## config.mk

```make
export PLATFORM = ihp-sg13g2
export DESIGN_NAME = conv_frame_scheduler
export DESIGN_NICKNAME = d
export VERILOG_FILES = /design/src/rtl/conv_frame_scheduler_pkg.sv /design/src/rtl/conv_frame_scheduler_raster_pos_tracker.sv /design/src/rtl/conv_frame_scheduler.sv
export SDC_FILE = /design/constraint.sdc
export NUM_CORES = 1
export LEC_CHECK = 0
export ABC_AREA = 1
export BUFFER_PORTS_ARGS = -buffer_cell sg13g2_buf_4
export CORE_MARGIN = 22
export CORE_UTILIZATION = 50
export DETAILED_ROUTE_END_ITERATION = 10
export HOLD_SLACK_MARGIN = 0.02
export PLACE_DENSITY = 0.66
export SYNTH_ARGS = -nofsm -noshare
export SYNTH_HDL_FRONTEND = slang
export SYNTH_SLANG_ARGS = --single-unit
```

## constraint.sdc

```tcl
create_clock -name clk -period 5.3 [get_ports clk]
set_input_delay 0.53 -clock clk [delete_from_list [all_inputs] [get_ports clk]]
set_output_delay 0.53 -clock clk [all_outputs]
set_load 0.01 [all_outputs]
```

## src/rtl/conv_frame_scheduler_pkg.sv

```systemverilog
// Shared definitions for the convolution frame scheduler: FSM state
// encoding, error-flag bit positions and the core clear length.
package conv_pkg;

    typedef enum logic [2:0] {
        ST_IDLE   = 3'd0,
        ST_CLEAR  = 3'd1,
        ST_STREAM = 3'd2,
        ST_DRAIN  = 3'd3,
        ST_DONE   = 3'd4
    } state_e;

    // Bit positions inside the sticky err vector
    localparam int ERR_CFG  = 0;
    localparam int ERR_TMO  = 1;
    localparam int ERR_BITS = 2;

    // Number of cycles the core is held in reset between frames
    localparam int CLEAR_CYCLES = 2;

endpackage

```

## src/rtl/conv_frame_scheduler_raster_pos_tracker.sv

```systemverilog
// Follows the raster position of each core result. The core only produces
// results once K-1 full rows have been seen, so the row starts at K-1.
// A result is interior when its window lies completely inside the frame.
module raster_pos_tracker #(
    parameter int KERNEL_SIZE = 3,
    parameter int MAX_WIDTH   = 64,
    parameter int MAX_HEIGHT  = 64
) (
    input  logic                               clk,
    input  logic                               rst_n,
    input  logic                               clear_i,
    input  logic                               advance_i,
    input  logic [$clog2(MAX_WIDTH + 1)-1:0]   width_i,
    output logic                               interior_o
);

    localparam int CW = $clog2(MAX_WIDTH + 1);
    localparam int RW = $clog2(MAX_HEIGHT + 1);
    localparam logic [CW-1:0] KM1_CW    = CW'(KERNEL_SIZE - 1);
    localparam logic [RW-1:0] ROW_START = RW'(KERNEL_SIZE - 1);

    logic [CW-1:0] col_q, col_d;
    logic [RW-1:0] row_q, row_d;

    // Next position: clear restarts at (K-1, 0), each result steps one column
    always_comb begin
        col_d = col_q;
        row_d = row_q;
        if (clear_i) begin
            col_d = '0;
            row_d = ROW_START;
        end else if (advance_i) begin
            if (col_q == width_i - CW'(1)) begin
                col_d = '0;
                row_d = row_q + RW'(1);
            end else begin
                col_d = col_q + CW'(1);
            end
        end
    end

    // Position registers
    always_ff @(posedge clk or negedge rst_n) begin
        if (!rst_n) begin
            col_q <= '0;
            row_q <= ROW_START;
        end else begin
            col_q <= col_d;
            row_q <= row_d;
        end
    end

    // Left K-1 columns are border; rows below K-1 never reach us from the core
    assign interior_o = (col_q >= KM1_CW) && (row_q >= ROW_START);

endmodule

```

## src/rtl/conv_frame_scheduler.sv

```systemverilog
// Frame sequencer for the streaming KxK convolution core: validates the
// frame size, clears the core, feeds the raster stream through, forwards
// only interior results and reports completion, config errors and timeouts.
module conv_frame_scheduler
    import conv_pkg::*;
#(
    parameter int DATA_WIDTH    = 8,
    parameter int KERNEL_SIZE   = 3,
    parameter int MAX_WIDTH     = 64,
    parameter int MAX_HEIGHT    = 64,
    parameter int DRAIN_TIMEOUT = 64
) (
    input  logic                                clk,
    input  logic                                rst_n,
    input  logic                                start,
    input  logic                                abort,
    input  logic [$clog2(MAX_WIDTH + 1)-1:0]    cfg_width,
    input  logic [$clog2(MAX_HEIGHT + 1)-1:0]   cfg_height,
    input  logic [DATA_WIDTH-1:0]               s_data,
    input  logic                                s_valid,
    output logic                                s_ready,
    output logic [DATA_WIDTH-1:0]               core_pixel,
    output logic                                core_valid,
    output logic                                core_rst_n,
    input  logic [DATA_WIDTH-1:0]               core_out,
    input  logic                                core_valid_out,
    output logic [DATA_WIDTH-1:0]               m_data,
    output logic                                m_valid,
    output logic                                busy,
    output logic                                done,
    output logic [ERR_BITS-1:0]                 err
);

    localparam int CW = $clog2(MAX_WIDTH + 1);
    localparam int RW = $clog2(MAX_HEIGHT + 1);
    localparam int NW = $clog2(MAX_WIDTH * MAX_HEIGHT + 1);
    localparam int TW = $clog2(DRAIN_TIMEOUT + 1);
    localparam int LW = (CLEAR_CYCLES > 1) ? $clog2(CLEAR_CYCLES) : 1;

    localparam logic [CW-1:0] K_CW     = CW'(KERNEL_SIZE);
    localparam logic [RW-1:0] K_RW     = RW'(KERNEL_SIZE);
    localparam logic [CW-1:0] KM1_CW   = CW'(KERNEL_SIZE - 1);
    localparam logic [RW-1:0] KM1_RW   = RW'(KERNEL_SIZE - 1);
    localparam logic [CW-1:0] MAXW_CW  = CW'(MAX_WIDTH);
    localparam logic [RW-1:0] MAXH_RW  = RW'(MAX_HEIGHT);
    localparam logic [TW-1:0] TMO_LAST = TW'(DRAIN_TIMEOUT - 1);
    localparam logic [LW-1:0] CLR_LAST = LW'(CLEAR_CYCLES - 1);

    state_e                 state_q;
    logic [CW-1:0]          w_q;
    logic [RW-1:0]          h_q;
    logic [NW-1:0]          in_cnt_q, in_cnt_d;
    logic [NW-1:0]          acc_cnt_q, acc_cnt_d;
    logic [TW-1:0]          tmo_cnt_q;
    logic [LW-1:0]          clr_cnt_q;
    logic                   abort_pend_q;
    logic                   s_ready_q;
    logic [DATA_WIDTH-1:0]  core_pixel_q;
    logic                   core_valid_q;
    logic                   core_rst_n_q;
    logic [DATA_WIDTH-1:0]  m_data_q;
    logic                   m_valid_q;
    logic                   done_q;
    logic [ERR_BITS-1:0]    err_q;

    logic [NW-1:0]          frame_px;
    logic [NW-1:0]          frame_res;
    logic                   cfg_ok;
    logic                   xfer;
    logic                   abort_hit;
    logic                   interior;
    logic                   fwd;

    raster_pos_tracker #(
        .KERNEL_SIZE (KERNEL_SIZE),
        .MAX_WIDTH   (MAX_WIDTH),
        .MAX_HEIGHT  (MAX_HEIGHT)
    ) u_pos (
        .clk        (clk),
        .rst_n      (rst_n),
        .clear_i    (state_q == ST_CLEAR),
        .advance_i  (core_valid_out),
        .width_i    (w_q),
        .interior_o (interior)
    );

    // Frame sizes and event qualifiers derived from the current registers
    always_comb begin
        frame_px  = NW'(w_q) * NW'(h_q);
        frame_res = NW'(w_q - KM1_CW) * NW'(h_q - KM1_RW);
        in_cnt_d  = in_cnt_q + NW'(1);
        acc_cnt_d = acc_cnt_q + NW'(1);
        cfg_ok    = (cfg_width >= K_CW) && (cfg_width <= MAXW_CW) &&
                    (cfg_height >= K_RW) && (cfg_height <= MAXH_RW);
        xfer      = s_valid && s_ready_q;
        abort_hit = abort && (state_q != ST_IDLE);
        // A result that coincides with abort is dropped
        fwd       = core_valid_out && interior && !abort_hit &&
                    ((state_q == ST_STREAM) || (state_q == ST_DRAIN));
    end

    // Frame FSM with all registered outputs
    always_ff @(posedge clk or negedge rst_n) begin
        if (!rst_n) begin
            state_q      <= ST_IDLE;
            w_q          <= '0;
            h_q          <= '0;
            in_cnt_q     <= '0;
            acc_cnt_q    <= '0;
            tmo_cnt_q    <= '0;
            clr_cnt_q    <= '0;
            abort_pend_q <= 1'b0;
            s_ready_q    <= 1'b0;
            core_pixel_q <= '0;
            core_valid_q <= 1'b0;
            core_rst_n_q <= 1'b1;
            m_data_q     <= '0;
            m_valid_q    <= 1'b0;
            done_q       <= 1'b0;
            err_q        <= '0;
        end else begin
            core_valid_q <= 1'b0;
            done_q       <= 1'b0;
            m_valid_q    <= fwd;
            if (fwd) begin
                m_data_q <= core_out;
            end
            // Any core activity restarts the drain watchdog
            if (core_valid_out) begin
                tmo_cnt_q <= '0;
            end

            if (abort_hit) begin
                state_q      <= ST_CLEAR;
                abort_pend_q <= 1'b1;
                clr_cnt_q    <= '0;
                core_rst_n_q <= 1'b0;
                s_ready_q    <= 1'b0;
            end else begin
                case (state_q)
                    ST_IDLE: begin
                        if (start) begin
                            if (cfg_ok) begin
                                w_q          <= cfg_width;
                                h_q          <= cfg_height;
                                err_q        <= '0;
                                abort_pend_q <= 1'b0;
                                clr_cnt_q    <= '0;
                                core_rst_n_q <= 1'b0;
                                state_q      <= ST_CLEAR;
                            end else begin
                                err_q[ERR_CFG] <= 1'b1;
                            end
                        end
                    end

                    ST_CLEAR: begin
                        in_cnt_q  <= '0;
                        acc_cnt_q <= '0;
                        tmo_cnt_q <= '0;
                        if (clr_cnt_q == CLR_LAST) begin
                            core_rst_n_q <= 1'b1;
                            if (abort_pend_q) begin
                                state_q <= ST_IDLE;
                            end else begin
                                state_q   <= ST_STREAM;
                                s_ready_q <= 1'b1;
                            end
                        end else begin
                            clr_cnt_q <= clr_cnt_q + LW'(1);
                        end
                    end

                    ST_STREAM: begin
                        if (xfer) begin
                            core_pixel_q <= s_data;
                            core_valid_q <= 1'b1;
                            in_cnt_q     <= in_cnt_d;
                            if (in_cnt_d == frame_px) begin
                                s_ready_q <= 1'b0;
                                state_q   <= ST_DRAIN;
                            end
                        end
                        // Completion can overtake the input side
                        if (fwd) begin
                            acc_cnt_q <= acc_cnt_d;
                            if (acc_cnt_d == frame_res) begin
                                s_ready_q <= 1'b0;
                                done_q    <= 1'b1;
                                state_q   <= ST_DONE;
                            end
                        end
                    end

                    ST_DRAIN: begin
                        if (fwd) begin
                            acc_cnt_q <= acc_cnt_d;
                            if (acc_cnt_d == frame_res) begin
                                done_q  <= 1'b1;
                                state_q <= ST_DONE;
                            end
                        end else if (!core_valid_out) begin
                            if (tmo_cnt_q == TMO_LAST) begin
                                err_q[ERR_TMO] <= 1'b1;
                                done_q         <= 1'b1;
                                state_q        <= ST_DONE;
                            end else begin
                                tmo_cnt_q <= tmo_cnt_q + TW'(1);
                            end
                        end
                    end

                    ST_DONE: begin
                        state_q <= ST_IDLE;
                    end

                    default: begin
                        state_q <= ST_IDLE;
                    end
                endcase
            end
        end
    end

    assign s_ready    = s_ready_q;
    assign core_pixel = core_pixel_q;
    assign core_valid = core_valid_q;
    assign core_rst_n = core_rst_n_q;
    assign m_data     = m_data_q;
    assign m_valid    = m_valid_q;
    assign busy       = (state_q != ST_IDLE);
    assign done       = done_q;
    assign err        = err_q;

endmodule

```

After elaboration in Yosys (flattened, before gate mapping). Index checks and enable logic that the tools add are counted.

Word-level logic and storage cells: 158. Register bits after elaboration: 89. Output and inout port bits: 24.

Mux-type cells: 64. Multipliers: 2. Magnitude comparators: 6. Equal/unequal tests: 21. Reductions and logical operators: 36. Add/sub/neg operators: 9. Bitwise gates (word level): 1.

Operator list (number): $mux 7 (11); $pmux 13 s2 (2); $mux 3 (12); $ge 7x2->1 const B (4); $mux 1 (28); $add 13x1->13 const B (2); $eq 13x13->1 (2); $mux 13 (2); $add 7x1->7 const B (3); $reduce_and 3->1 (7); $reduce_bool 2->1 (8); $sub 7x2->8 const B (2); $le 7x7->1 const B (2); $pmux 7 s2 (1); $mul 7x7->13 (1); $mul 8x8->13 (1); $ne 3x3->1 const B (4); $pmux 3 s4 (1); $ne 2x2->1 const B (5); $pmux 1 s2 (5); $logic_and 1x1->1 (9); $reduce_bool 3->1 (3); $ne 4x3->1 const B (2); $reduce_and 4->1 (2); 17 further kinds (20).

Depth between registers and ports, before layout. Gate-level depths: netlist (run 1).

Depth after elaboration: 8. Gate-level depth with buffers: 42. Gate-level depth less buffers: 40.

Cells and area by module. Synthesis (run 1) repeated with hierarchy kept, for this count alone.

Cells, all modules: 1414. Area total of the unflattened synthesis: 16501.7 sq um.

Modules (own cells, without submodules): conv_frame_scheduler (area each 14721.9 sq um, seq. area each 3674.2 sq um, cells each 1277, times used 1); raster_pos_tracker (area each 1779.9 sq um, seq. area each 685.8 sq um, cells each 137, times used 1).

Worst setup path before layout (run 1). OpenSTA, ideal clock, no wires.

Path kind: reg2reg. Start point: register h_q[2]. End point: register done_q, in the netlist done. Slack: 2441 ps. Arrival: 2735 ps. Required time: 5176 ps. Path buffers: 1. Stages on the path, launching flop included: 30. Clock period less this slack: 2859 ps. Setup time: 124 ps. Path through: dfrbpq_1 -> buf_16 -> nor2_2 -> nand3_1 -> nor2b_2 -> nand2_2 -> inv_8 -> nand3_1 -> nand2_2 -> xor2_1 -> xnor2_1 -> xnor2_1 -> xor2_1 -> xnor2_1 -> nand2b_2 -> nand2_2 -> nand2_2 -> nand3_1 -> nand2_2 -> inv_2 -> nand2_2 -> nand2_2 -> nand2_2 -> nand2_2 -> nand2_2 -> nand3_1 -> a21oi_2 -> nand3_1 -> nand2b_1 -> a21oi_1.

Word-level cells in the longest chain between the ends: 7.

RTL lines: from (decl) (RTL line conv_frame_scheduler.sv:51) `logic [RW-1:0] h_q;`; from (signal assigned) (RTL line conv_frame_scheduler.sv:145) `h_q <= cfg_height;`; $sub 7x2->8 * (RTL line conv_frame_scheduler.sv:90) `frame_res = NW'(w_q - KM1_CW) * NW'(h_q - KM1_RW);`; $mul 8x8->13 * (RTL line conv_frame_scheduler.sv:90); $eq 13x13->1 * (RTL line conv_frame_scheduler.sv:187, conv_frame_scheduler.sv:198); $mux 1 * (RTL line conv_frame_scheduler.sv:187, conv_frame_scheduler.sv:198); $mux 1, on equally long branches (RTL line conv_frame_scheduler.sv:196, conv_frame_scheduler.sv:185); $pmux 1 s2 * (RTL line conv_frame_scheduler.sv:140) `case (state_q)`; $mux 1 * (RTL line conv_frame_scheduler.sv:133) `if (abort_hit) begin`; to (signal assigned) (RTL line conv_frame_scheduler.sv:189) `done_q <= 1'b1;`; to (signal assigned) (RTL line conv_frame_scheduler.sv:199) `done_q <= 1'b1;`; to (signal assigned) (RTL line conv_frame_scheduler.sv:205) `done_q <= 1'b1;`; to (decl) (RTL line conv_frame_scheduler.sv:63) `logic done_q;`.

Mark *: on every way between the ends. The rest lies on a longest branch, timed or not. A chain may end at the register's enable or synchronous reset.

Final worst setup path (run 1).
Start point: register h_q[1]. End point: register done_q, in the netlist done.

The elaborated chain is that of the path after synthesis.

==> flow_summary.json, run 1 <==
{
  "routed-via-count": 8508,
  "wl_um": 30100,
  "tritoncts": "done",
  "period_share_pct": 68.2,
  "grt_pass1_wl_um": 49600,
  "cts_num_sinks": 89,
  "die_h_um": 224,
  "cp-start-kind": "register",
  "syn_nets": 1435,
  "rows": 47,
  "layout_commonest_cell": "nand2_1",
  "cts_hold_buf": 0,
  "layout-drive-gt1-share_pct": 8.65,
  "viasPerCell": 5.71,
  "tightest_slew_ns": 0.529,
  "final_area_sq_um": 17700,
  "crit_fanout": 8,
  "cp-end-kind": "register",
  "cap_viol_max_count": 0,
  "post_cts_resized": 0,
  "numCtsBuffers": 17,
  "cpMostUsedCell": "nand2_1",
  "violations": "max-fanout violations",
  "place.gp.congestion": 0.527,
  "synthDistinctLibCells": 34,
  "syn_avg_cell_area_sq_um": 11.5,
  "cts_max_path_buffers": 2,
  "tns_ns": 0,
  "grt_max_degree": 17,
  "netlist_area_sq_um": 16100,
  "rsz0062_at_grt": "false",
  "clkLatencyLatePin_ns": 0.31,
  "metal3_usage_pct": 12.6,
  "final_util_pct": 55.6,
  "metal2_usage_pct": 20.9,
  "dieArea_sq_um": 50000,
  "antenna_found_initial": 0,
  "clock_skew_ns": 0.0244,
  "die_w_um": 224,
  "grt_use_total_pct": 8.17,
  "seq_area_frac_synth_pct": 27.0,
  "grt_use_metal4_pct": 0.114,
  "period_needed_ns": 3.62,
  "finalHoldViolCount": 0,
  "ant_nets": 0,
  "finalSetupViolations": 0,
  "cts_post_setup_buffers_inserted": 0,
  "fin_nets": 1522,
  "post-route-drc-count": 0,
  "worstPathRequired_ns": 5.48,
  "cp_top_family": "simple AND/OR/NAND/NOR gates",
  "first_pass_iters": 5,
  "cts_root_buf": "buf_8",
  "routedWlPerCell_um": 20.2,
  "taps": 0,
  "synth-main-ff-cell": "dfrbpq_1",
  "max_stage_delay_ns": 0.43,
  "cts_max_level": 4,
  "post_dp_cell_area_sq_um": 16900,
  "grt.busiest_layer": "Metal2",
  "clk_pin_slew_ns": 0.03,
  "fmax_mhz": 277,
  "dp_hpwl_um": 25000,
  "grt_pass1_vias": 8389,
  "fanout_violations": 1,
  "cp.arrival_ns": 3.80,
  "drtIter0Drc": 306,
  "core_area_sq_um": 31900,
  "fillers": 1884,
  "io_pins": 60,
  "initial_utilization_pct": 50.6,
  "path_class": "register to register",
  "synthCells": 1399,
  "hold_path_class": "register to register",
  "syn_to_final_growth_pct": 9.85,
  "portBuffers": 59,
  "maxSlewViolCount": 0,
  "cp_num_buf_inv": 3,
  "ys_warn_count": 1,
  "layout_common_cells": "nand2_1, inv_1, nor2_1",
  "hold_ws_ns": 0.295,
  "grt-ovfl-total": 0,
  "antennaDiodeCount": 0,
  "synth_seq_cells": 89,
  "outcome": "finished, violations left",
  "cp_slowest_cell": "xor2_1",
  "max_slew_margin_pct": 78.9
}
[metal layers]
layer | wire length (um) | vias up
Metal5 | 0 | -
Metal4 | 1030 | 0
Metal3 | 12700 | 143
Metal1 | - | 4643
Metal2 | 16400 | 3722
[area by class of cell]
class / count / area (sq um) / share of cell area (%)
clock buffers: 17 / 749 / 4.23
clock inverters: 7 / 38.1 / 0.215
inverters: 199 / 1110 / 6.27
multi-input cells: 1072 / 10300 / 57.9
flip-flops and latches: 89 / 4360 / 24.6
repair buffers: 107 / 1200 / 6.79
[metrics by stage]
stage               instances  setup slack (ns)
floorplan                1399              2.44
global placement         1467              1.66
detailed placement       1467              1.62
CTS                      1491              1.63
global route             1491              1.21
finish                   1491              1.68
[cells in the mapped netlist (all sizes together), types with 5 or more instances]
cell / number / area [sq um]
a21o: 7 / 88.9
a21oi: 72 / 670
a22oi: 7 / 75.9
and2: 13 / 118
buf: 39 / 403
dfrbpq: 89 / 4360
inv: 199 / 1110
mux2: 19 / 345
nand2: 320 / 2430
nand2b: 32 / 296
nand3: 120 / 1090
nand3b: 9 / 114
nand4: 6 / 65.3
nor2: 143 / 1070
nor2b: 28 / 261
nor3: 24 / 218
nor4: 7 / 76.2
o21ai: 85 / 771
or2: 5 / 45.4
xnor2: 109 / 1580
xor2: 63 / 914
[cells by family (layout without fill, tap and decap cells)]
logic type / Yosys count / count (layout) / share of synthesized area (%)
and+or+nand+nor: 708 / 708 / 35.9
muxes: 19 / 19 / 2.14
buffers and inverters: 238 / 330 / 9.39
AOI/OAI and AO/OA: 173 / 173 / 10.1
xor gates and xnor gates: 172 / 172 / 15.5
DFF: 89 / 89 / 27.0
[flip-flops by register name, indices dropped and copies added (netlist names), 2 cells and up]
signal and count:
err 2, u_pos.col_q 7, tmo_cnt_q 7, w_q 7, m_data 8, u_pos.row_q 7, h_q 7, core_pixel 8
in_cnt_q 13, state_q 3, acc_cnt_q 13
[path summary, 6_finish.rpt]
check	to	slack, ns	cells past startpoint	from
worst max-delay path	done$_DFF_PN0_	1.68	30	h_q[1]$_DFFE_PN0P_
worst min-delay path	acc_cnt_q[6]$_DFFE_PN0P_	0.29	2	acc_cnt_q[6]$_DFFE_PN0P_
worst max register to register	done$_DFF_PN0_	1.68	30	h_q[1]$_DFFE_PN0P_
worst min register to register	acc_cnt_q[6]$_DFFE_PN0P_	0.29	2	acc_cnt_q[6]$_DFFE_PN0P_
max in group asynchronous	w_q[0]$_DFFE_PN0P_	3.70	6	rst_n
min in group asynchronous	core_pixel[1]$_DFFE_PN0P_	0.40	1	rst_n
[worst min-delay path, stage by stage, from the launching register on]
cell and delay (ns):
dfrbpq_1 0.18, nand2_1 0.04, o21ai_1 0.04
Power of run 1 is not shown: default switching activity piles up to over one toggle a cycle in this logic, so the estimate is an artifact.
==> run 2: changes to the inputs <==
--- a/config.mk
+++ b/config.mk
@@ -11,7 +11,7 @@
 export CORE_UTILIZATION = 50
 export DETAILED_ROUTE_END_ITERATION = 10
 export HOLD_SLACK_MARGIN = 0.02
-export PLACE_DENSITY = 0.66
+export PLACE_DENSITY = 0.69
 export SYNTH_ARGS = -nofsm -noshare
 export SYNTH_HDL_FRONTEND = slang
 export SYNTH_SLANG_ARGS = --single-unit
==> constraint.sdc (replaced) <==
create_clock -name clk -period 2.9 [get_ports clk]
set_input_delay 0.29 -clock clk [delete_from_list [all_inputs] [get_ports clk]]
set_output_delay 0.29 -clock clk [all_outputs]
set_load 0.01 [all_outputs]
==> run 2 against run 1 <==
Net effect:
- the run ends with max-fanout violations, negative setup slack unresolved
- clock skew down 0.012 ns
- critical path depth up 4
- maximum frequency up 13%
- worst hold slack worse by 0.13 ns
- count of clock-buffer cells in the layout unchanged
- worst setup slack worse by 2.0 ns
- routed wire length up 11%
- highest routed layer is now Metal5
==> flow_summary.json, run 2 (synthesized netlist as in run 1, its figures left out) <==
{
  "first_pass_iters": 4,
  "fanout_violations": 1,
  "layout_commonest_cell": "buf_1",
  "final_util_pct": 64.1,
  "core_area_sq_um": 31900,
  "layout_common_cells": "buf_1, nand2_1, inv_1",
  "cts_num_sinks": 89,
  "outcome": "finished, violations left",
  "fmax_mhz": 312,
  "wl_um": 33300,
  "place.gp.congestion": 0.525,
  "max_stage_delay_ns": 0.20,
  "maxSlewViolCount": 0,
  "cp-end-kind": "register",
  "drtIter0Drc": 389,
  "period_needed_ns": 3.20,
  "cpMostUsedCell": "nand2_2",
  "fillers": 1743,
  "viasPerCell": 5.35,
  "dieArea_sq_um": 50000,
  "hp-start": "cfg_width[4]",
  "grt_pass1_vias": 9184,
  "reg_top3": "acc_cnt_q (13), in_cnt_q (13)",
  "multi_input_area_sq_um": 10600,
  "cp.arrival_ns": 3.39,
  "initial_utilization_pct": 50.6,
  "cts_max_level": 4,
  "die_w_um": 224,
  "setup_ws_ns": -0.304,
  "finalSetupViolations": 5,
  "clkLatencyLatePin_ns": 0.30,
  "crit_start": "w_q[2]$_DFFE_PN0P_",
  "tightest_slew_ns": 0.336,
  "grt_use_metal4_pct": 0.359,
  "antenna_found_initial": 0,
  "grt.busiest_layer": "Metal2",
  "cts_root_buf": "buf_8",
  "r2r_start": "w_q[2]$_DFFE_PN0P_",
  "cts_hold_buf": 0,
  "rows": 47,
  "routed-via-count": 9640,
  "grt-ovfl-total": 0,
  "dp_hpwl_um": 26900,
  "period_share_pct": 110,
  "worstRegToRegCells": 34,
  "hold_path_class": "input pin to register",
  "grt_max_degree": 17,
  "fin_nets": 1833,
  "taps": 0,
  "grt_pass1_wl_um": 53900,
  "worstPathRequired_ns": 3.08,
  "cap_viol_max_count": 0,
  "regArea_sq_um": 4370,
  "finalHoldViolCount": 0,
  "max_slew_margin_pct": 86.6,
  "ant_nets": 0,
  "metal3_usage_pct": 12.4,
  "tns_ns": -1.40,
  "clock_skew_ns": 0.0120,
  "r2r_setup_slack_ns": -0.30,
  "crit_fanout": 8,
  "tritoncts": "done",
  "cp-endpoint": "state_q[1]$_DFFE_PN0P_",
  "path_class": "register to register",
  "reg2reg_to": "state_q[1]$_DFFE_PN0P_",
  "layout-drive-gt1-share_pct": 13.4,
  "syn_to_final_growth_pct": 26.6,
  "numCtsBuffers": 17,
  "rsz0062_at_grt": "true",
  "violations": "max-fanout violations, negative setup slack",
  "cts_max_path_buffers": 2,
  "io_pins": 60,
  "portBuffers": 59,
  "die_h_um": 224,
  "metal2_usage_pct": 23.4,
  "cp-start-kind": "register",
  "routedWlPerCell_um": 18.5,
  "post-route-drc-count": 0,
  "clk_pin_slew_ns": 0.03,
  "grt_use_total_pct": 8.70,
  "antennaDiodeCount": 0,
  "cp_slowest_cell": "dfrbpq_2"
}
==> run 2: final cells by class <==
class                           instances  share of cell area, %
Sequential cell                        89                   21.4
Multi-Input combinational cell       1072                   51.7
Timing Repair Buffer                  418                   17.6
Clock inverter                          7                  0.186
Inverter                              199                   5.51
Clock buffer                           17                   3.67
==> run 2: timing repair <==
item                                   CTS  global route
endpoints found under the hold margin    0             0
resized for setup                       25            72
setup endpoints to repair                5             5
setup buffers                           31            37
pin swaps                               38            82
==> run 2: per-stage QoR <==
| step | hold WS, ns | setup slack [ns] | std cells | area, sq um |
|---|---|---|---|---|
| global placement | 0.281 | -0.175 | 1711 | 18800 |
| CTS | 0.149 | -0.187 | 1766 | 19900 |
| finish | 0.165 | -0.304 | 1802 | 20400 |
| global route | 0.141 | -0.575 | 1802 | 20400 |
| detailed placement | 0.284 | -0.272 | 1711 | 18800 |
| floorplan | 0.268 | 0.0405 | 1399 | 16100 |
==> run 2: critical path: cells and delay by family (launching register included) <==
kind,cells,cell delay (ns)
buffers and inverters,10,0.73
AOI/OAI and AO/OA,2,0.14
xor gates and xnor gates,3,0.47
DFF,1,0.20
and+or+nand+nor,19,1.56
==> run 2: worst min path at each step <==
stage                                            to  slack [ns]  depth (start not counted)
after global routing          m_data[6]$_DFFE_PN0P_        0.14                          2
after CTS                        w_q[4]$_DFFE_PN0P_        0.15                          3
after global placement           err[0]$_DFFE_PN0P_        0.28                          2
final                            w_q[4]$_DFFE_PN0P_        0.17                          3
after detailed placement   acc_cnt_q[6]$_DFFE_PN0P_        0.28                          2
after floorplan           acc_cnt_q[12]$_DFFE_PN0P_        0.27                          2
==> run 2: routing by layer <==
metal	part of all wire [%]	wire length (um)
Metal2	57	19100
Metal3	38	12500
Metal4	4.7	1570
Metal5	0.11	37
Power of run 2 is left out for the same reason.
==> run 3: changes to the inputs <==
--- a/config.mk
+++ b/config.mk
@@ -11,7 +11,8 @@
 export CORE_UTILIZATION = 50
 export DETAILED_ROUTE_END_ITERATION = 10
 export HOLD_SLACK_MARGIN = 0.02
-export PLACE_DENSITY = 0.69
+export PLACE_DENSITY = 0.68
 export SYNTH_ARGS = -nofsm -noshare
 export SYNTH_HDL_FRONTEND = slang
+export SYNTH_HIERARCHICAL = 1
 export SYNTH_SLANG_ARGS = --single-unit
==> run 3 against run 2 <==
Net effect:
- the run still ends with max-fanout violations, negative setup slack unresolved
- final area grew 2.1%
- via count grew 3.0%
- register-to-register slack lost 0.07 ns
- core utilization grew 0.68 points
- worst hold slack lost 0.0018 ns
- sequential share of layout area shrank 0.46 points
- routed wire length grew 4.2%
- global-route usage grew 0.30 points
- die area grew 1.8%
- synthesized cell count grew 1.1%
- worst setup slack lost 0.075 ns
- clock skew grew 0.0054 ns
- critical path type unchanged
==> flow_summary.json, run 3 <==
{
  "outcome": "finished, violations left",
  "violations": "max-fanout violations, negative setup slack",
  "taps": 0,
  "synth_seq_cells": 89,
  "grt_max_degree": 17,
  "die_h_um": 226,
  "syn_to_final_growth_pct": 26.5,
  "place.gp.congestion": 0.501,
  "layout-drive-gt1-share_pct": 12.5,
  "yosys-top-cells-count": "nand2_1, inv_1, nand3_1, nor2_1, xnor2_1",
  "fin_nets": 1884,
  "grt_pass1_vias": 9621,
  "reg_top3": "acc_cnt_q (13), in_cnt_q (13)",
  "syn_nets": 1450,
  "fillers": 1809,
  "cpMostUsedCell": "xnor2_1",
  "cp_top_family": "XOR/XNOR gates",
  "path_class": "register to register",
  "first_pass_iters": 4,
  "layout_commonest_cell": "buf_1",
  "grt_pass1_wl_um": 55600,
  "antenna_found_initial": 0,
  "cts_hold_buf": 0,
  "cp_num_buf_inv": 4,
  "crit_fanout": 8,
  "cp.arrival_ns": 3.46,
  "maxSlewViolCount": 0,
  "clkLatencyLatePin_ns": 0.31,
  "fmax_mhz": 305,
  "viasPerCell": 5.36,
  "io_pins": 60,
  "finalHoldViolCount": 0,
  "synth-main-ff-cell": "dfrbpq_1",
  "yosysTopAreaCell": "dfrbpq_1",
  "initial_utilization_pct": 51.2,
  "cap_viol_max_count": 0,
  "numCtsBuffers": 17,
  "fanout_violations": 1,
  "drtIter0Drc": 507,
  "synth.area.top_cells": "dfrbpq_1, nand2_1, xnor2_1",
  "clock_skew_ns": 0.0174,
  "synthDistinctLibCells": 34,
  "cts_max_level": 4,
  "period_share_pct": 113,
  "max_stage_delay_ns": 0.19,
  "cp_slowest_cell": "xor2_1",
  "cp-end-kind": "register",
  "grt_use_total_pct": 9.00,
  "hold_path_class": "input pin to register",
  "die_w_um": 226,
  "netlist_area_sq_um": 16500,
  "dp_slack_ns": -0.260,
  "seq_area_frac_synth_pct": 26.4,
  "max_slew_margin_pct": 81.3,
  "post-route-drc-count": 0,
  "cp-start-kind": "register",
  "tritoncts": "done",
  "cts_num_sinks": 89,
  "antennaDiodeCount": 0,
  "portBuffers": 59,
  "worstPathRequired_ns": 3.09,
  "setup_ws_ns": -0.378,
  "synthCells": 1414,
  "cts_root_buf": "buf_8",
  "routed-via-count": 9927,
  "tightest_slew_ns": 0.468,
  "dieArea_sq_um": 50900,
  "yosysMostFrequentCell": "nand2_1",
  "tns_ns": -1.81,
  "synth_top_area_share_pct": 26.4,
  "syn_avg_cell_area_sq_um": 11.7,
  "grt-ovfl-total": 0,
  "layout_common_cells": "buf_1, nand2_1, inv_1",
  "rsz0062_at_grt": "true",
  "finalSetupViolations": 5,
  "rows": 47,
  "routedWlPerCell_um": 18.7,
  "core_area_sq_um": 32200,
  "wl_um": 34700,
  "cts_max_path_buffers": 2,
  "clk_pin_slew_ns": 0.03,
  "dp_hpwl_um": 28200,
  "final_cell_count_no_fill": 1853,
  "ant_nets": 0,
  "period_needed_ns": 3.28,
  "dp_cells": 1771,
  "ys_warn_count": 4
}
## run 3: changes by cell type after synthesis, sizes merged, moves of 3 or more
cell    change
nand2b      +3
a21oi       -7
nand3b      -4
o21ai       +4
nand2      +23
xor2        +8
buf         -6
and2        -6
inv        -17
nand3      +12
xnor2       +6
## run 3: final timing paths
kind | from | to | slack [ns] | cells after the start
max reg2reg | w_q[2]$_DFFE_PN0P_ | done$_DFF_PN0_ | -0.38 | 25
min reg2reg | err[0]$_DFFE_PN0P_ | err[0]$_DFFE_PN0P_ | 0.29 | 2
min | cfg_height[5] | h_q[5]$_DFFE_PN0P_ | 0.16 | 3
max | w_q[2]$_DFFE_PN0P_ | done$_DFF_PN0_ | -0.38 | 25
min in group asynchronous | rst_n | w_q[1]$_DFFE_PN0P_ | 0.23 | 1
max in group asynchronous | rst_n | in_cnt_q[11]$_DFFE_PN0P_ | 1.93 | 4
## run 3: final cells by class
type	instances	area, sq um	area share [%]
Multi-Input combinational cell	1110	10900	52.1
Sequential cell	89	4360	20.9
Timing Repair Buffer	448	3830	18.4
Inverter	182	1010	4.86
Clock buffer	17	749	3.59
Clock inverter	7	38.1	0.183
## run 3: cells by family after synthesis
| group | after synthesis | share of synthesized area, % |
|---|---|---|
| and+or+nand+nor | 740 | 37.2 |
| buffers and inverters | 215 | 8.57 |
| DFF | 89 | 26.4 |
| muxes | 18 | 1.98 |
| AOI/OAI and AO/OA | 166 | 9.47 |
| xor gates and xnor gates | 186 | 16.4 |
## run 3: timing repair
item,in CTS,in global routing
endpoints found under the setup margin,5,5
pin swaps,33,39
setup buffers,42,17
gates resized for setup,21,24
## run 3: through the flow
stage,instance area (sq um),util (%),hold WS [ns]
4_1_cts,20600,64.0,0.147
3_5_place_dp,19400,60.3,0.286
5_1_grt,20900,64.8,0.108
3_3_place_gp,19400,60.3,0.284
2_1_floorplan,16500,-,0.270
6_report,20900,64.8,0.163
## run 3: routing by layer
metal	wire length (um)	up-vias	share of wire, %	global-route usage [%]
Metal5	0	-	0	0
Metal4	1490	0	4.3	0.164
Metal3	13900	226	40	13.3
Metal2	19300	4294	56	23.8
Metal1	-	5407	-	-
## run 3: worst reg2reg max path: stages, from the launching register on
cell and delay [ns]:
dfrbpq_1 0.18, buf_2 0.13, nand2_1 0.07, inv_1 0.04, nor2_2 0.13, inv_1 0.11, o21ai_1 0.12, nand3_1 0.14
xor2_1 0.19, xnor2_1 0.16, xnor2_1 0.16, xor2_1 0.19, xnor2_1 0.16, xnor2_1 0.15, xnor2_1 0.14, xor2_1 0.18
nand3_1 0.16, nand2_2 0.07, xnor2_1 0.09, nor2_1 0.10, nor2b_2 0.13, nand3_1 0.10, nand2_2 0.05, nand2_2 0.09
buf_1 0.10, a21oi_2 0.05
Power of run 3 is left out for the same reason.
